<file path="src/rtl/brush_stamper.sv">
// Stamps a 13-point diamond brush around a captured cursor: first pixel one cycle after start, 13 cycles with pix_ready=1, then a 1-cycle done.
// pix_valid/px/py hold while pix_ready=0; BRUSH_CLIP_EN skips off-screen points in one cycle each without waiting on pix_ready.
module brush_stamper #(
  parameter int SCREEN_W = 640,
  parameter int SCREEN_H = 480
) (
  input  logic               clock,
  input  logic               clear,
  input  logic               start,
  input  logic signed [15:0] cx,
  input  logic signed [15:0] cy,
  output logic signed [15:0] px,
  output logic signed [15:0] py,
  output logic               pix_valid,
  input  logic               pix_ready,
  output logic               busy,
  output logic               done
);

  typedef enum logic [1:0] {IDLE, EMIT, DONE} state_t;

  state_t             state, state_nx;
  logic [3:0]         idx;
  logic signed [15:0] cx_reg, cy_reg;
  logic signed [15:0] dx, dy;
  logic signed [15:0] sum_x, sum_y;
  logic               in_screen;
  logic               advance;
  logic               last;

  if (SCREEN_W < 1 || SCREEN_H < 1) begin : g_bad_size
    $error("brush_stamper: screen dimensions must be positive");
  end

  always_comb begin
    dx = 16'sd0;
    dy = 16'sd0;
    case (idx)
      4'd0:    begin dx =  16'sd0; dy = -16'sd2; end
      4'd1:    begin dx =  16'sd0; dy = -16'sd1; end
      4'd2:    begin dx =  16'sd0; dy =  16'sd0; end
      4'd3:    begin dx =  16'sd0; dy =  16'sd1; end
      4'd4:    begin dx =  16'sd0; dy =  16'sd2; end
      4'd5:    begin dx =  16'sd1; dy = -16'sd1; end
      4'd6:    begin dx =  16'sd1; dy =  16'sd0; end
      4'd7:    begin dx =  16'sd1; dy =  16'sd1; end
      4'd8:    begin dx = -16'sd1; dy = -16'sd1; end
      4'd9:    begin dx = -16'sd1; dy =  16'sd0; end
      4'd10:   begin dx = -16'sd1; dy =  16'sd1; end
      4'd11:   begin dx =  16'sd2; dy =  16'sd0; end
      4'd12:   begin dx = -16'sd2; dy =  16'sd0; end
      default: begin dx =  16'sd0; dy =  16'sd0; end
    endcase
  end

  // 16-bit wrap-around is intentional: no saturation at the coordinate limits.
  assign sum_x = cx_reg + dx;
  assign sum_y = cy_reg + dy;

  always_comb begin
    in_screen = 1'b1;
`ifdef BRUSH_CLIP_EN
    in_screen = (int'(sum_x) >= 0) && (int'(sum_x) < SCREEN_W) &&
                (int'(sum_y) >= 0) && (int'(sum_y) < SCREEN_H);
`endif
  end

  assign last    = (idx == 4'd12);
  assign advance = (state == EMIT) && (pix_ready || !in_screen);

  always_ff @(posedge clock) begin
    if (clear) state <= IDLE;
    else       state <= state_nx;
  end

  always_comb begin
    state_nx = state;
    case (state)
      IDLE:    if (start) state_nx = EMIT;
      EMIT:    if (advance && last) state_nx = DONE;
      DONE:    state_nx = IDLE;
      default: state_nx = IDLE;
    endcase
  end

  always_ff @(posedge clock) begin
    if (clear) begin
      idx    <= 4'd0;
      cx_reg <= 16'sd0;
      cy_reg <= 16'sd0;
    end else if (state == IDLE && start) begin
      idx    <= 4'd0;
      cx_reg <= cx;
      cy_reg <= cy;
    end else if (advance) begin
      idx <= last ? 4'd0 : idx + 4'd1;
    end
  end

  always_comb begin
    pix_valid = (state == EMIT) && in_screen;
    busy      = (state != IDLE);
    done      = (state == DONE);
    px        = (state == EMIT) ? sum_x : 16'sd0;
    py        = (state == EMIT) ? sum_y : 16'sd0;
  end

endmodule

</file>
<file path="config.mk">
export PLATFORM = asap7
export DESIGN_NAME = brush_stamper
export DESIGN_NICKNAME = d
export VERILOG_FILES = /design/src/rtl/brush_stamper.sv
export SDC_FILE = /design/constraint.sdc
export NUM_CORES = 1
export LEC_CHECK = 0
export BUFFER_PORTS_ARGS = -buffer_cell BUFx2_ASAP7_75t_R
export CAP_MARGIN = 10
export CORE_ASPECT_RATIO = 1.1
export CORE_MARGIN = 1
export CORE_UTILIZATION = 45
export CORNER = TC
export CTS_CLUSTER_DIAMETER = 8
export DETAILED_ROUTE_END_ITERATION = 10
export PLACE_DENSITY = 0.72
export REMOVE_ABC_BUFFERS = 1
export SYNTH_ARGS = -nofsm -noshare
export SYNTH_HDL_FRONTEND = slang
export SYNTH_SLANG_ARGS = --single-unit
export TNS_END_PERCENT = 100
</file>
<file path="constraint.sdc">
# times in ps, capacitances in fF
create_clock -name clock -period 420 [get_ports clock]
set_input_delay 63 -clock clock [delete_from_list [all_inputs] [get_ports clock]]
set_output_delay 63 -clock clock [all_outputs]
set_load 1 [all_outputs]
</file>
==> summary.txt <==
Final layout
  • Area Overhead vs Synth: 15.1%
  • Post-route cell area: 65.5 um^2
  • Final #Nets: 575
  • Ratio of cells with drive above 1 in the final layout: 52.8%
  • Final cell count without fillers: 624
  • Diode count: 0
  • Final core occ: 52.7%

Clock tree
  • Clock Tree Root: BUFx4
  • H-tree levels: 2
  • CTS buffer count: 5
  • CTS tree: done
  • # clock sinks: 44
  • Worst-skew pair later-pin latency: 60 ps
  • Reg clk slew, reported paths: 25 ps
  • Hold_buf cts: 0
  • Max clock buf depth: 2

Setup path
  • Critical setup path kind: flip-flop to output port
  • Max incr delay on CP: 65 ps
  • Critical path fanouts, max: 5
  • Arrival time worst endpoint: 378 ps
  • Crit path cell chain: NOR2x1 -> FAx1 -> OR4x1 -> OR2x2 -> AO221x1 -> AO32x1 -> NAND3x1 -> OAI21x1 -> BUFx3
  • Buf/Inv on CP: 1
  • Delay-heaviest family, CP: simple AND/OR/NAND/NOR gates
  • R2R setup slack: 117 ps
  • CP Launch Type: flip-flop
  • Slowest library cell on the worst path: DFFHQNx1
  • Crit end category: output port
  • CP required: 357 ps

Synth
  • Adder-Cell Fraction of Synth Area: 0.948%
  • Mapped Cells: 471
  • Ys Warns: 1
  • Compound-gate portion of the synthesized area: 23.9%
  • Synth area leaders: DFFHQNx1 23%, XNOR2x2 8.5%, NAND2x1 8.1%
  • XOR/XNOR Fraction of Synth Area: 13.5%
  • Largest family of logic cells by synthesized area: simple AND/OR/NAND/NOR gates
  • Mapped cell area: 56.9 um^2
  • Seq/Total Area, Yosys: 22.6%
  • Top cell type's share of synthesized area: 22.6%
  • Avg Inst Size Synth: 0.121 um^2
  • Yosys top cell by area: DFFHQNx1
  • Simple-gate share of the synthesized area: 30.5%
  • Share of flip-flops with an asynchronous set or reset: 0%
  • Seq cells post-synth: 44
  • Main synth FF type: DFFHQNx1
  • Post-synthesis cell type count: 39

Worst hold path
  • Worst Hold Class: primary input to flip-flop

GRT
  • Largest net degree at the start of global routing: 34
  • First-pass GRT wire length: 1900 um
  • GRT Overall Usage: 8.08%
  • GR Util M3: 16.6%
  • Grt M4 use: 1.92%
  • GR Layer Usage M2: 17.7%
  • Global route hottest layer: M2
  • Grt ovf: 0
  • Number of global-route vias before repair: 4,116

Placed design
  • Port Buf Inserts: 70
  • Placed Instance Area: 62.0 um^2
  • Final GP Congestion: 0.514
  • DP HPWL: 856 um
  • Placed Instances: 592
  • Pre-CTS WS: 33.9 ps

Route
  • Starting DRT DRC Count: 35
  • First-pass DRT Iterations: 3
  • Remaining antenna violation count: 0
  • Wire per inst: 1.86 um
  • Final wirelength: 1160 um
  • Vias: 4,410
  • Via/cell ratio: 7.07
  • Post-route DRC: 0

STA
  • Achievable clock frequency: 2270 MHz
  • Worst-margin pin slew: 118 ps
  • Worst slew margin: 63.3%
  • Final hold slack: 13.3 ps
  • Setup TNS: -49.8 ps
  • Final Worst Setup Slack: -20.9 ps
  • Final-report setup violation count: 7
  • Final period util: 105%
  • Clk_skew: 4.80 ps
  • Final Hold Viols: 0
  • Min Tclk post-route: 441 ps
  • Unrepaired setup endpoints after global routing: true
  • Max Slew Vio Count: 0

Floorplan
  • Top Ports: 71
  • Initial Util: 45.8%
  • Die height: 13.8 um
  • CORE AREA: 124 um^2
  • Row Count: 43
  • DIE WIDTH: 12.7 um
  • Total die area: 175 um^2

Power
  • Final Total Pwr: 0.359 mW
  • Peak VDD IR: 2080 uV
  • P per Cell Area: 5480 mW/mm^2
  • Leak pwr: 61.3 nW

Job
  • Max Cap Viol: 0

Outcome
  • Status: finished, violations left
  • Failing checks: setup timing
-- repair_timing --
item	4_1_cts	5_1_grt
setup buffers	12	13
gates resized for setup	15	14
endpoints found under the hold margin	0	0
endpoints found under the setup margin	16	17
pin swaps	18	24
-- Yosys cell counts, types with 10 or more instances --
| library cell | number |
|---|---|
| OR5x1 | 10 |
| NAND2x1 | 53 |
| AO21x1 | 22 |
| OAI21x1 | 13 |
| AOI21x1 | 10 |
| OA211x2 | 35 |
| OA21x2 | 14 |
| XOR2x2 | 18 |
| INVx1 | 23 |
| AND4x1 | 13 |
| AND2x2 | 32 |
| BUFx2 | 45 |
| OR2x2 | 11 |
| OR3x1 | 19 |
| OR4x1 | 11 |
| XNOR2x2 | 30 |
| AND3x1 | 16 |
| DFFHQNx1 | 44 |
| NOR2x1 | 14 |
-- routing by layer --
| layer | share of wire, % | wire length [um] |
|---|---|---|
| M2 | 38 | 436 |
| M3 | 52 | 600 |
| M4 | 6.5 | 75 |
| M5 | 4.4 | 51 |
| M6 | 0 | 0 |
| M7 | 0 | 0 |
-- where the power goes --
group | leakage, nW | total (mW) | switching (mW) | internal [mW]
clock network | 0.946 | 0.0735 | 0.0422 | 0.0313
registers | 10.3 | 0.153 | 0.0189 | 0.134
logic | 50.0 | 0.133 | 0.0535 | 0.0791
total | 61.3 | 0.359 | 0.115 | 0.244
-- cell families after synthesis --
logic type | count (synthesis)
buffers and inverters | 74
adders and majority gates | 3
AOI/OAI and AO/OA | 115
xor gates and xnor gates | 48
DFF | 44
and+or+nand+nor | 187
-- worst paths after layout --
kind,from,end,cells past startpoint
worst min register to register,idx[3]$_SDFFE_PP0P_,idx[3]$_SDFFE_PP0P_,2
worst max register to register,state[1]$_SDFFE_PP0P_,dy[14]$_DFF_P_,6
worst min-delay path,clear,state[0]$_SDFFE_PP0P_,2
worst max-delay path,dy[0]$_DFF_P_,py[12],9
-- worst register-to-register path: cells and delay by family, from the launching register on --
kind / cells / stage delay (ps)
AO/OA/AOI/OAI: 2 / 44
AND/OR/NAND/NOR: 3 / 134
buffers and inverters: 1 / 22
flip-flops: 1 / 90
-- area by class of cell --
class                   count  area [um^2]
fillers                   666         58.7
multi-input cells         353         39.3
flip-flops and latches     44         13.0
repair buffers            107         8.65
well taps                  86         2.51
inverters                  26         1.27
clock buffers               7        0.744
clock inverters             1       0.0729
-- cell usage in the layout, fill, tap and decap left out, types with 2 or more instances in the layout --
master and instances:
BUFx2 59, NAND2x1 53, BUFx3 45, OA211x2 35
DFFHQNx1 35, AND2x2 31, XNOR2x2 30, AO21x1 21
INVx1 20, OR3x1 19, XOR2x2 18, AND3x1 16
NOR2x1 14, OA21x2 14, AND4x1 13, OAI21x1 13
OR2x2 11, OR4x1 11, AOI21x1 10, OR5x1 10
DFFHQNx2 9, BUFx4 5, INVx2 4, AND5x1 4
OA22x2 4, AOI211x1 4, OA33x2 3, NAND3x1 3
BUFx4f 3, INVx3 2, AOI221x1 2, FAx1 2
BUFx6f 2
Power figures use the tool's default switching activity.
